**config.mk**
```make
export PLATFORM = ihp-sg13g2
export DESIGN_NAME = fifo_sc_param
export DESIGN_NICKNAME = d
export VERILOG_FILES = /design/src/rtl/fifo_pkg.sv /design/src/rtl/fifo_ram.sv /design/src/rtl/fifo_sc_param.sv
export SDC_FILE = /design/constraint.sdc
export NUM_CORES = 1
export LEC_CHECK = 0
export CAP_MARGIN = 20
export CORE_ASPECT_RATIO = 1.75
export CORE_UTILIZATION = 45
export DETAILED_ROUTE_END_ITERATION = 8
export DONT_BUFFER_PORTS = 1
export PLACE_DENSITY = 0.64
export SETUP_SLACK_MARGIN = 0.2
export SLEW_MARGIN = 20
export SYNTH_ARGS = -nofsm -noshare
export SYNTH_HDL_FRONTEND = slang
export SYNTH_SLANG_ARGS = --single-unit
```
**constraint.sdc**
```tcl
create_clock -name clk -period 3.34 [get_ports clk]
set_clock_uncertainty 0.2 [all_clocks]
set_input_delay 0.167 -clock clk [delete_from_list [all_inputs] [get_ports clk]]
set_output_delay 0.167 -clock clk [all_outputs]
set_load 0.02 [all_outputs]
```
**src/rtl/fifo_pkg.sv**
```systemverilog
// fifo_pkg: read-mode constants and pointer sizing shared by all FIFOs
package fifo_pkg;
  localparam int FIFO_MODE_STD = 0;
  localparam int FIFO_MODE_FWFT = 1;
  function automatic int fifo_aw(input int depth);
    return $clog2(depth);
  endfunction
endpackage

```
**src/rtl/fifo_ram.sv**
```systemverilog
// fifo_ram: FIFO storage array, synchronous write, asynchronous read, no reset
module fifo_ram
  import fifo_pkg::*;
#(
  parameter int DATA_WIDTH = 16,
  parameter int FIFO_DEPTH = 8
) (
  input  logic                             clk,
  input  logic                             we,
  input  logic [fifo_aw(FIFO_DEPTH)-1:0]   waddr,
  input  logic [DATA_WIDTH-1:0]            wdata,
  input  logic [fifo_aw(FIFO_DEPTH)-1:0]   raddr,
  output logic [DATA_WIDTH-1:0]            rdata
);
  logic [DATA_WIDTH-1:0] mem [FIFO_DEPTH];
  always_ff @(posedge clk) if (we) mem[waddr] <= wdata;
  assign rdata = mem[raddr];
endmodule

```
**src/rtl/fifo_sc_param.sv**
```systemverilog
// fifo_sc_param: single-clock FIFO with occupancy count, threshold flags,
// synchronous flush, error pulses and selectable standard/FWFT read mode
module fifo_sc_param
  import fifo_pkg::*;
#(
  parameter int DATA_WIDTH = 16,
  parameter int FIFO_DEPTH = 8,
  parameter int AF_LEVEL   = FIFO_DEPTH - 2,
  parameter int AE_LEVEL   = 2,
  parameter int FWFT       = FIFO_MODE_STD
) (
  input  logic                           clk,
  input  logic                           reset,
  input  logic                           flush,
  input  logic                           put,
  input  logic                           get,
  input  logic [DATA_WIDTH-1:0]          data_in,
  output logic [DATA_WIDTH-1:0]          data_out,
  output logic                           empty_bar,
  output logic                           full_bar,
  output logic                           almost_full,
  output logic                           almost_empty,
  output logic [fifo_aw(FIFO_DEPTH):0]   count,
  output logic                           overflow,
  output logic                           underflow
);
  localparam int AW = fifo_aw(FIFO_DEPTH);
  localparam int CW = AW + 1;
  logic [AW-1:0] wptr_q, wptr_d, rptr_q, rptr_d;
  logic [CW-1:0] cnt_q, cnt_d;
  logic ovf_q, unf_q, wr_ok, rd_ok;
  logic [DATA_WIDTH-1:0] rdata;
  assign empty_bar    = cnt_q != '0;
  assign full_bar     = cnt_q != CW'(FIFO_DEPTH);
  assign almost_full  = cnt_q >= CW'(AF_LEVEL);
  assign almost_empty = cnt_q <= CW'(AE_LEVEL);
  assign count        = cnt_q;
  assign overflow     = ovf_q;
  assign underflow    = unf_q;
  assign wr_ok = put && full_bar && !flush;
  assign rd_ok = get && empty_bar && !flush;
  always_comb begin
    wptr_d = flush ? '0 : wptr_q + AW'(wr_ok);
    rptr_d = flush ? '0 : rptr_q + AW'(rd_ok);
    cnt_d  = flush ? '0 : cnt_q + CW'(wr_ok) - CW'(rd_ok);
  end
  always_ff @(posedge clk or posedge reset) begin
    if (reset) begin
      wptr_q <= '0;
      rptr_q <= '0;
      cnt_q  <= '0;
      ovf_q  <= 1'b0;
      unf_q  <= 1'b0;
    end else begin
      wptr_q <= wptr_d;
      rptr_q <= rptr_d;
      cnt_q  <= cnt_d;
      ovf_q  <= put && !full_bar && !flush;
      unf_q  <= get && !empty_bar && !flush;
    end
  end
  fifo_ram #(.DATA_WIDTH(DATA_WIDTH), .FIFO_DEPTH(FIFO_DEPTH)) u_ram (
    .clk(clk), .we(wr_ok), .waddr(wptr_q), .wdata(data_in), .raddr(rptr_q), .rdata(rdata)
  );
  if (FWFT == FIFO_MODE_FWFT) begin : g_fwft
    assign data_out = rdata;
  end else begin : g_std
    logic [DATA_WIDTH-1:0] dout_q;
    always_ff @(posedge clk or posedge reset) begin
      if (reset) dout_q <= '0;
      else if (rd_ok) dout_q <= rdata;
    end
    assign data_out = dout_q;
  end
endmodule

```
==> impl_metrics.csv, run 1 <==
group,metric,value,unit
run_status,outcome,"finished, violations left",
run_status,violations,"fanout limit",
cts,numCtsBuffers,49,
timing,fin_setup_tns,0,ps
timing,drv_fanout,1,
setup_path,startpoint_type,"primary input",
timing,hold_viol,0,
logic_synthesis,netlist_top_cells_area,"dfrbpq_1 (57%), mux2_1 (29%), mux4_1 (4.6%)",
setup_path,critPathMaxFanout,8,
finish,seqCellArea,0.00764,mm²
logic_synthesis,ys.warnings.count,1,
setup_path,timing.setup.critical_path_class,"primary input to register",
drt,routed_wire_length_per_instance,31.9,µm
setup_path,worstPathRequired,3380,ps
logic_synthesis,ys_seq_area_frac,0.572,
logic_synthesis,synth.most_common_cell,"mux2_1",
floorplanning,rows,59,
floorplanning,chipWidth,165,µm
timing,rsz0062_at_grt,"false",
logic_synthesis,synth_top_area_cell,"dfrbpq_1",
setup_path,endpoint_kind,"register",
floorplanning,num_io_pins,47,
drt,routed_wl,22.0,mm
floorplanning,die_h,263,µm
drt,drc,0,
logic_synthesis,synthTopCellsByCount,"mux2_1 (211), dfrbpq_1 (156), buf_1 (23)",
placed_design,io_buffers,0,
finish,layout-drive-gt1-share,0.0870,
finish,multi_input_area,0.00505,mm²
drt,drt-vias-per-instance,6.00,
placed_design,place.gp.congestion,0.463,
timing,final.period_utilization,0.721,
timing,holdWs,108,ps
timing,fmax,415,MHz
cts,htree_levels,5,
logic_synthesis,synth_simple_gate_area_frac,0.0334,
drt,vias,4137,
timing,slew-limit-headroom,0.688,
grt,grt_pass1_vias,4616,
cts,clk_latency,370,ps
power_and_ir_drop,power_density,353,mW/mm²
floorplanning,initial_utilization,0.462,
logic_synthesis,synth_comb_area_leader,"multiplexers",
finish,nFillCells,1469,
timing,tightest_slew,781,ps
timing,slew_viol_final,0,
drt,ant_nets,0,
floorplanning,coreArea,0.0289,mm²
grt,antenna_found_initial,0,
grt,grt_max_degree,17,
timing,finalSetupViolCount,0,
grt,grtUsageTotal,0.0706,
cts,cts_tree,"done",
power_and_ir_drop,p_leak,933,nW
logic_synthesis,synth.distinct_cells,29,
setup_path,arrival,2450,ps
grt,grt_remaining_overflow,0,
finish,nNetsFinal,709,
logic_synthesis,syn_avg_cell_area,26.7,µm²
cts,root_buffer,"buf_8",
logic_synthesis,ys.flop_type,"dfrbpq_1",
cts,cts_num_sinks,156,
logic_synthesis,synth_cells,501,
finish,antennaDiodeCount,0,
placed_design,dp_hpwl,16.1,mm
worst_hold_path,min_path_type,"primary input to register",
power_and_ir_drop,ir_drop,2.79,mV
logic_synthesis,synth_xor_xnor_area_share,0.00543,
logic_synthesis,synthMuxAreaShare,0.332,
grt,grt_pass1_wl,33.9,mm
finish,syn2layout_area_growth,18.5,%
logic_synthesis,syn_area,0.0134,mm²
logic_synthesis,netlist.area_leader.share,0.572,
floorplanning,die_area,0.0435,mm²
timing,layout_min_cycle_time,2410,ps
drt,drtPass1Iterations,4,
drt,drt-initial-drc-count,166,
logic_synthesis,synth_seq_cells,156,
floorplanning,nWellTaps,0,
cts,clkTransAtPathRegs,20,ps
cts,cts-resized-gates,0,
cts,clk_path_buf_depth,3,
flow_run,drv_cap,0,
logic_synthesis,synth_compound_area_frac,0.00719,
[report_power, final]
part           internal, W  switching, W  total [W]
Combinational     0.000292      0.000162   0.000455
Clock              0.00142      0.000625    0.00205
Sequential         0.00292      0.000167    0.00308
[through the flow]
stage | instance area (µm²) | cells | utilization | power [W] | worst slack, ps
2_1_floorplan | 14300 | 628 | - | 0.00344 | 1930
3_3_place_gp | 13900 | 614 | 0.483 | 0.00353 | 1220
3_5_place_dp | 13900 | 614 | 0.483 | 0.00354 | 1190
4_1_cts | 15800 | 688 | 0.547 | 0.00562 | 1070
5_1_grt | 15800 | 690 | 0.548 | 0.00576 | 784
6_report | 15800 | 690 | 0.548 | 0.00559 | 931
[worst max-delay path, stage by stage]
cell and delay (ps):
dlygate4sd3_1 360, buf_1 140, buf_1 170, nand2b_2 180, a21o_1 240, nor4_2 370, buf_1 310, buf_1 290
mux2_1 220
[logic make-up (layout without fill, tap and decap cells)]
logic type                after synthesis  in the layout
muxes                                 227            227
AOI/OAI and AO/OA                       9              9
other                                   1            128
buffers and inverters                  60            122
and+or+nand+nor                        43             43
DFF                                   156            156
xor gates and xnor gates                5              5
[state kept, by name, indices dropped and copies added (netlist names)]
signal and cells:
wptr_q 3, count 4, overflow 1, u_ram.mem 128, rptr_q 3, data_out 16
underflow 1
[layout make-up]
| type | instances | share of cell area |
|---|---|---|
| clock buffers | 49 | 0.0950 |
| clock inverters | 4 | 0.00138 |
| inverters | 8 | 0.00275 |
| multi-input cells | 284 | 0.319 |
| flip-flops and latches | 156 | 0.483 |
| tie cells | 128 | 0.0587 |
| repair buffers | 61 | 0.0402 |
[per-layer routing]
layer | track usage | vias up | wire length [µm]
Metal2 | 0.184 | 1901 | 12400
Metal3 | 0.106 | 42 | 9200
Metal4 | 0 | 0 | 406
Metal1 | - | 2194 | -
Metal5 | 0 | - | 0
[cells in the final DEF, fill, tap and decap left out, drive strengths merged]
master	count
mux4	16
nand2b	2
a21oi	5
dlygate4sd3	21
and2	1
a22oi	1
buf	89
inv	12
nor3	5
nand2	7
nor2b	2
o21ai	1
nand3	2
tiehi	128
nor4	7
mux2	211
nor2	12
xnor2	5
nand4	4
a21o	2
nand3b	1
dfrbpq	156
[final timing paths]
kind / start / to / slack [ps] / cells after the start
max in group asynchronous: reset / data_out[7] / 2010 / 4
hold / removal: put / overflow / 110 / 3
hold reg to reg: u_ram.mem[6][14] / u_ram.mem[6][14] / 110 / 1
setup / recovery: flush / u_ram.mem[2][2] / 930 / 9
min in group asynchronous: reset / data_out[11] / 340 / 2
setup reg to reg: count[2] / u_ram.mem[2][2] / 1160 / 6
[repair_timing]
item                                   in CTS  in global routing
endpoints found under the hold margin     146                  0
setup buffers                               0                  0
hold buffers                               21                  0
Power figures use the tool's default switching activity.
==> inputs of run 2 (changes only) <==
clock period = 2.45 ns   (was 3.34 ns; I/O delays follow)
==> impl_metrics.csv, run 2 (same netlist as run 1, synthesis figures left out) <==
group,metric,value,unit
run_status,outcome,"finished, violations left",
run_status,violations,"fanout limit",
floorplanning,rows,59,
power_and_ir_drop,p_leak,929,nW
timing,hold_viol,0,
timing,tightest_slew,519,ps
timing,rsz0062_at_grt,"false",
drt,drtPass1Iterations,6,
placed_design,place.gp.congestion,0.463,
timing,holdWs,77.8,ps
timing,slew_viol_final,0,
grt,grtUsageTotal,0.0706,
cts,cts_num_sinks,156,
finish,syn2layout_area_growth,19.0,%
floorplanning,die_h,263,µm
timing,layout_min_cycle_time,2040,ps
floorplanning,coreArea,0.0289,mm²
setup_path,startpoint_type,"primary input",
setup_path,worstPathRequired,2490,ps
finish,layout_common_cells,"mux2_1 (211), dfrbpq_1 (156), tiehi (128), buf_1 (44), buf_8 (33)",
setup_path,cp_top_family,"buffers and inverters",
cts,clk_path_buf_depth,3,
power_and_ir_drop,power_density,479,mW/mm²
grt,grt_remaining_overflow,0,
worst_hold_path,hold_path_depth,3,
floorplanning,initial_utilization,0.462,
drt,drt-vias-per-instance,6.03,
grt,antenna_found_initial,0,
finish,layout-drive-gt1-share,0.0874,
timing,final.period_utilization,0.834,
placed_design,dp_hpwl,16.0,mm
timing,fin_ws,406,ps
grt,grt_pass1_wl,34.0,mm
floorplanning,die_area,0.0435,mm²
drt,routed_wire_length_per_instance,31.3,µm
floorplanning,chipWidth,165,µm
timing,finalSetupViolCount,0,
cts,clkTransAtPathRegs,20,ps
floorplanning,nWellTaps,0,
setup_path,reg2reg_depth,5,
placed_design,io_buffers,0,
cts,numCtsBuffers,49,
drt,drc,0,
timing,fmax,489,MHz
worst_hold_path,min_path_type,"primary input to register",
cts,htree_levels,5,
timing,slew-limit-headroom,0.793,
finish,regMostFlops,"u_ram.mem",
setup_path,arrival,2080,ps
cts,clk_latency,370,ps
drt,routed_wl,21.9,mm
finish,largest_reg_flops,128,
drt,drt-initial-drc-count,128,
grt,grt_pass1_vias,4643,
finish,antennaDiodeCount,0,
setup_path,timing.setup.critical_path_class,"primary input to register",
setup_path,path_buf_inv,3,
grt,grt_max_degree,17,
setup_path,path_cells,"dlygate4sd3_1 -> buf_1 -> nand2b_2 -> a21o_1 -> nor4_2 -> buf_1 -> mux2_1",
finish,nNetsFinal,717,
finish,nFillCells,1472,
timing,drv_fanout,1,
setup_path,endpoint_kind,"register",
setup_path,crit_cells,7,
drt,vias,4206,
timing,fin_setup_tns,0,ps
floorplanning,num_io_pins,47,
cts,root_buffer,"buf_8",
setup_path,crit_top_cell,"buf_1",
flow_run,drv_cap,0,
drt,ant_nets,0,
setup_path,critPathMaxFanout,8,
cts,cts-resized-gates,0,
power_and_ir_drop,ir_drop,3.56,mV
placed_design,place_ws,451,ps
finish,layout_commonest_cell,"mux2_1",
setup_path,worst_path_max_delay_cell,"nor4_2",
cts,cts_tree,"done",
setup_path,max_stage_delay,420,ps
==> run 2: cell types whose count changed in the layout (fill, tap and decap cells not counted), sizes merged <==
cell / change
buf: +7
dlygate4sd3: +1
==> run 2: area by class of cell <==
| type | instances | area, µm² | area share |
|---|---|---|---|
| clock buffers | 49 | 1500 | 0.0946 |
| clock inverters | 4 | 21.8 | 0.00137 |
| inverters | 8 | 43.5 | 0.00274 |
| multi-input cells | 284 | 5050 | 0.318 |
| flip-flops and latches | 156 | 7640 | 0.481 |
| tie cells | 128 | 929 | 0.0584 |
| repair buffers | 69 | 706 | 0.0444 |
==> run 2: tightest hold or removal path: stages <==
cell,delay (ps)
dlygate4sd3_1,370
nand2b_2,70
nor2_1,50
==> run 2: power breakdown <==
| part | total (W) | internal, W | switching (W) |
|---|---|---|---|
| combinational | 0.000620 | 0.000400 | 0.000220 |
| clock | 0.00279 | 0.00194 | 0.000848 |
| sequential | 0.00421 | 0.00398 | 0.000231 |
==> run 2: layer usage <==
| metal | global-route usage | share of wire | routed length [µm] |
|---|---|---|---|
| Metal2 | 0.180 | 0.57 | 12400 |
| Metal3 | 0.108 | 0.42 | 9280 |
| Metal4 | 0.000507 | 0.010 | 226 |
| Metal5 | 0 | 0 | 0 |
==> run 2: repair_timing <==
action | in CTS | in global routing
hold endpoints to repair | 148 | 0
hold buffers | 22 | 0
setup buffers | 0 | 0
==> run 2: worst paths after layout <==
path	startpoint	end	slack, ps
max	flush	u_ram.mem[6][15]	410
max reg2reg	count[0]	u_ram.mem[6][15]	440
min	put	overflow	80
max in group asynchronous	reset	count[2]	1430
min in group asynchronous	reset	underflow	210
min reg2reg	u_ram.mem[6][2]	u_ram.mem[6][2]	110
==> run 2: metrics by stage <==
step	utilization	total power, W	area (µm²)	cells
2_1_floorplan	-	0.00469	14300	628
4_1_cts	0.550	0.00766	15900	696
6_report	0.550	0.00761	15900	698
3_3_place_gp	0.484	0.00480	14000	621
3_5_place_dp	0.484	0.00482	14000	621
5_1_grt	0.550	0.00786	15900	698
==> inputs of run 3 (changes only) <==
ABC_AREA = 1   (was not set)
PLACE_DENSITY = 0.67   (was 0.64)
clock period = 1.7 ns   (was 2.45 ns; I/O delays follow)
==> impl_metrics.csv, run 3 <==
group,metric,value,unit
timing,finalSetupViolCount,0,
grt,metal3_usage,0.114,
power_and_ir_drop,p_leak,865,nW
setup_path,worstPathRequired,1740,ps
grt,grt_pass1_wl,40.4,mm
run_status,violations,"fanout limit",
grt,grt_max_degree,17,
setup_path,critPathMaxFanout,6,
cts,htree_levels,5,
setup_path,startpoint_type,"register",
placed_design,place_ws,103,ps
setup_path,r2r_slack,250,ps
power_and_ir_drop,ir_drop,6.13,mV
logic_synthesis,syn_area,0.0133,mm²
timing,drv_fanout,1,
drt,routed_wl,26.2,mm
logic_synthesis,netlist.area_leader.share,0.574,
cts,clk_latency,370,ps
logic_synthesis,synth_top_area_cell,"dfrbpq_1",
drt,routed_wire_length_per_instance,23.7,µm
cts,numCtsBuffers,49,
floorplanning,chipWidth,165,µm
timing,rsz0062_at_grt,"true",
placed_design,place.gp.congestion,0.442,
drt,drt-initial-drc-count,367,
floorplanning,num_io_pins,47,
floorplanning,die_area,0.0433,mm²
cts,clkTransAtPathRegs,30,ps
cts,cts_tree,"done",
finish,layout_common_cells,"o21ai_1 (164), dfrbpq_1 (152), tiehi (128), inv_1 (97), nand2_1 (90)",
grt,grt_util_metal4,0.00183,
floorplanning,initial_utilization,0.461,
grt,grt_remaining_overflow,0,
logic_synthesis,synth_cells,834,
timing,final.period_utilization,0.853,
logic_synthesis,synth_seq_cells,156,
timing,fmax,689,MHz
grt,grtUsageTotal,0.0822,
grt,grt_pass1_vias,6061,
finish,nNetsFinal,1121,
timing,fin_setup_tns,0,ps
finish,layout_commonest_cell,"o21ai_1",
setup_path,path_cells,"nand3_1 -> nand2_2 -> inv_4 -> nand2_2 -> buf_4 -> nor3_2 -> buf_8 -> buf_1 -> buf_1 -> nand2_1 -> o21ai_1",
cts,cts_num_sinks,156,
grt,antenna_found_initial,0,
worst_hold_path,min_path_type,"primary input to register",
setup_path,endpoint_kind,"register",
logic_synthesis,synth.most_common_cell,"o21ai_1",
timing,hold_viol,0,
logic_synthesis,synthTopCellsByCount,"o21ai_1 (164), dfrbpq_1 (156), inv_1 (95), nand2_1 (95), a21oi_1 (84)",
timing,tightest_slew,318,ps
flow_run,drv_cap,0,
placed_design,dp_hpwl,18.6,mm
logic_synthesis,ys.warnings.count,1,
timing,fin_ws,250,ps
logic_synthesis,ys_seq_area_frac,0.574,
drt,ant_nets,0,
floorplanning,rows,59,
finish,antennaDiodeCount,0,
finish,regMostFlops,"u_ram.mem",
drt,drtPass1Iterations,5,
logic_synthesis,synth.distinct_cells,24,
cts,clk_path_buf_depth,3,
logic_synthesis,netlist_top_cells_area,"dfrbpq_1 (57%), o21ai_1 (11%), a21oi_1 (5.7%)",
timing,slew_viol_final,0,
power_and_ir_drop,power_density,648,mW/mm²
setup_path,arrival,1490,ps
setup_path,timing.setup.critical_path_class,"register to register",
floorplanning,die_h,263,µm
logic_synthesis,syn_avg_cell_area,16.0,µm²
timing,layout_min_cycle_time,1450,ps
run_status,outcome,"finished, violations left",
setup_path,worst_path_max_delay_cell,"dfrbpq_2",
cts,root_buffer,"buf_8",
timing,slew-limit-headroom,0.873,
drt,vias,6252,
floorplanning,nWellTaps,0,
grt,grt_busiest_layer,"Metal2",
floorplanning,coreArea,0.0289,mm²
grt,use_metal2,0.223,
setup_path,max_stage_delay,220,ps
finish,layout-drive-gt1-share,0.124,
finish,largest_reg_flops,128,
drt,drc,0,
finish,syn2layout_area_growth,27.1,%
placed_design,io_buffers,0,
logic_synthesis,ys.flop_type,"dfrbpq_1",
drt,drt-vias-per-instance,5.67,
==> run 3: changes by cell type in the layout (fill, tap and decap cells not counted), moves of 16 or more <==
cell / previous run / this run
a21oi_1: 4 / 84
buf_1: 44 / 71
buf_2: 3 / 26
buf_8: 33 / 51
inv_1: 12 / 97
mux2_1: 211 / 0
mux4_1: 16 / 0
nand2_1: 7 / 90
nand2_2: 0 / 21
nand2b_1: 1 / 32
nand3_1: 2 / 68
nor2_1: 11 / 39
o21ai_1: 1 / 164
==> run 3: through the flow <==
step           cells  total power, W  utilization  cell area, µm²  hold WS, ps
4_1_cts         1086          0.0110        0.572           16500         9.82
3_3_place_gp    1006         0.00686        0.504           14600        -47.8
2_1_floorplan    961         0.00658            -           14200        -15.6
6_report        1102          0.0110        0.586           16900         30.6
5_1_grt         1102          0.0113        0.586           16900         8.96
3_5_place_dp    1006         0.00689        0.504           14600        -45.5
==> run 3: routing by layer <==
layer | routed length, µm | vias to the layer above
Metal3 | 10000 | 165
Metal4 | 986 | 4
Metal5 | 13 | -
Metal1 | - | 3273
Metal2 | 15100 | 2810
==> run 3: cell type report <==
| cell class | count | area (µm²) |
|---|---|---|
| Timing Repair Buffer | 144 | 1670 |
| Sequential cell | 156 | 7650 |
| Inverter | 97 | 539 |
| Fill cell | 1504 | 12000 |
| Tie cell | 128 | 929 |
| Clock buffer | 49 | 1500 |
| Clock inverter | 4 | 21.8 |
| Multi-Input combinational cell | 524 | 4620 |
==> run 3: critical path: cells and delay by family (launching register included) <==
| kind | cells | cell delay (ps) |
|---|---|---|
| flops | 1 | 220 |
| compound gates | 1 | 40 |
| simple gates | 5 | 460 |
| buf+inv | 5 | 430 |
==> run 3: path summary, 6_finish.rpt <==
path	start	to	cells after the start
worst max-delay path	count[3]	u_ram.mem[1][6]	11
worst min-delay path	data_in[12]	u_ram.mem[1][12]	3
worst max register to register	count[3]	u_ram.mem[1][6]	11
worst min register to register	u_ram.mem[2][9]	u_ram.mem[2][9]	2
max in group asynchronous	reset	data_out[6]	3
min in group asynchronous	reset	data_out[13]	2
==> run 3: cells by family after synthesis <==
group / count (synthesis) / synth area share
xor+xnor: 2 / 0.00218
compound gates: 248 / 0.169
other cells: 1 / 0.000545
buf+inv: 153 / 0.0799
simple gates: 274 / 0.174
flops: 156 / 0.574
==> run 3: repair_timing <==
action / 4_1_cts / 5_1_grt
setup endpoints to repair: 39 / 123
pin swaps: 1 / 10
setup buffers: 5 / 17
hold endpoints to repair: 154 / 0
gates resized for setup: 7 / 54
hold buffers: 22 / 0
==> run 3: power breakdown <==
group,total (W),switching (W),internal (W)
Combinational,0.000972,0.000582,0.000390
Sequential,0.00596,0.000306,0.00565
Clock,0.00404,0.00125,0.00279
Total,0.0110,0.00213,0.00884
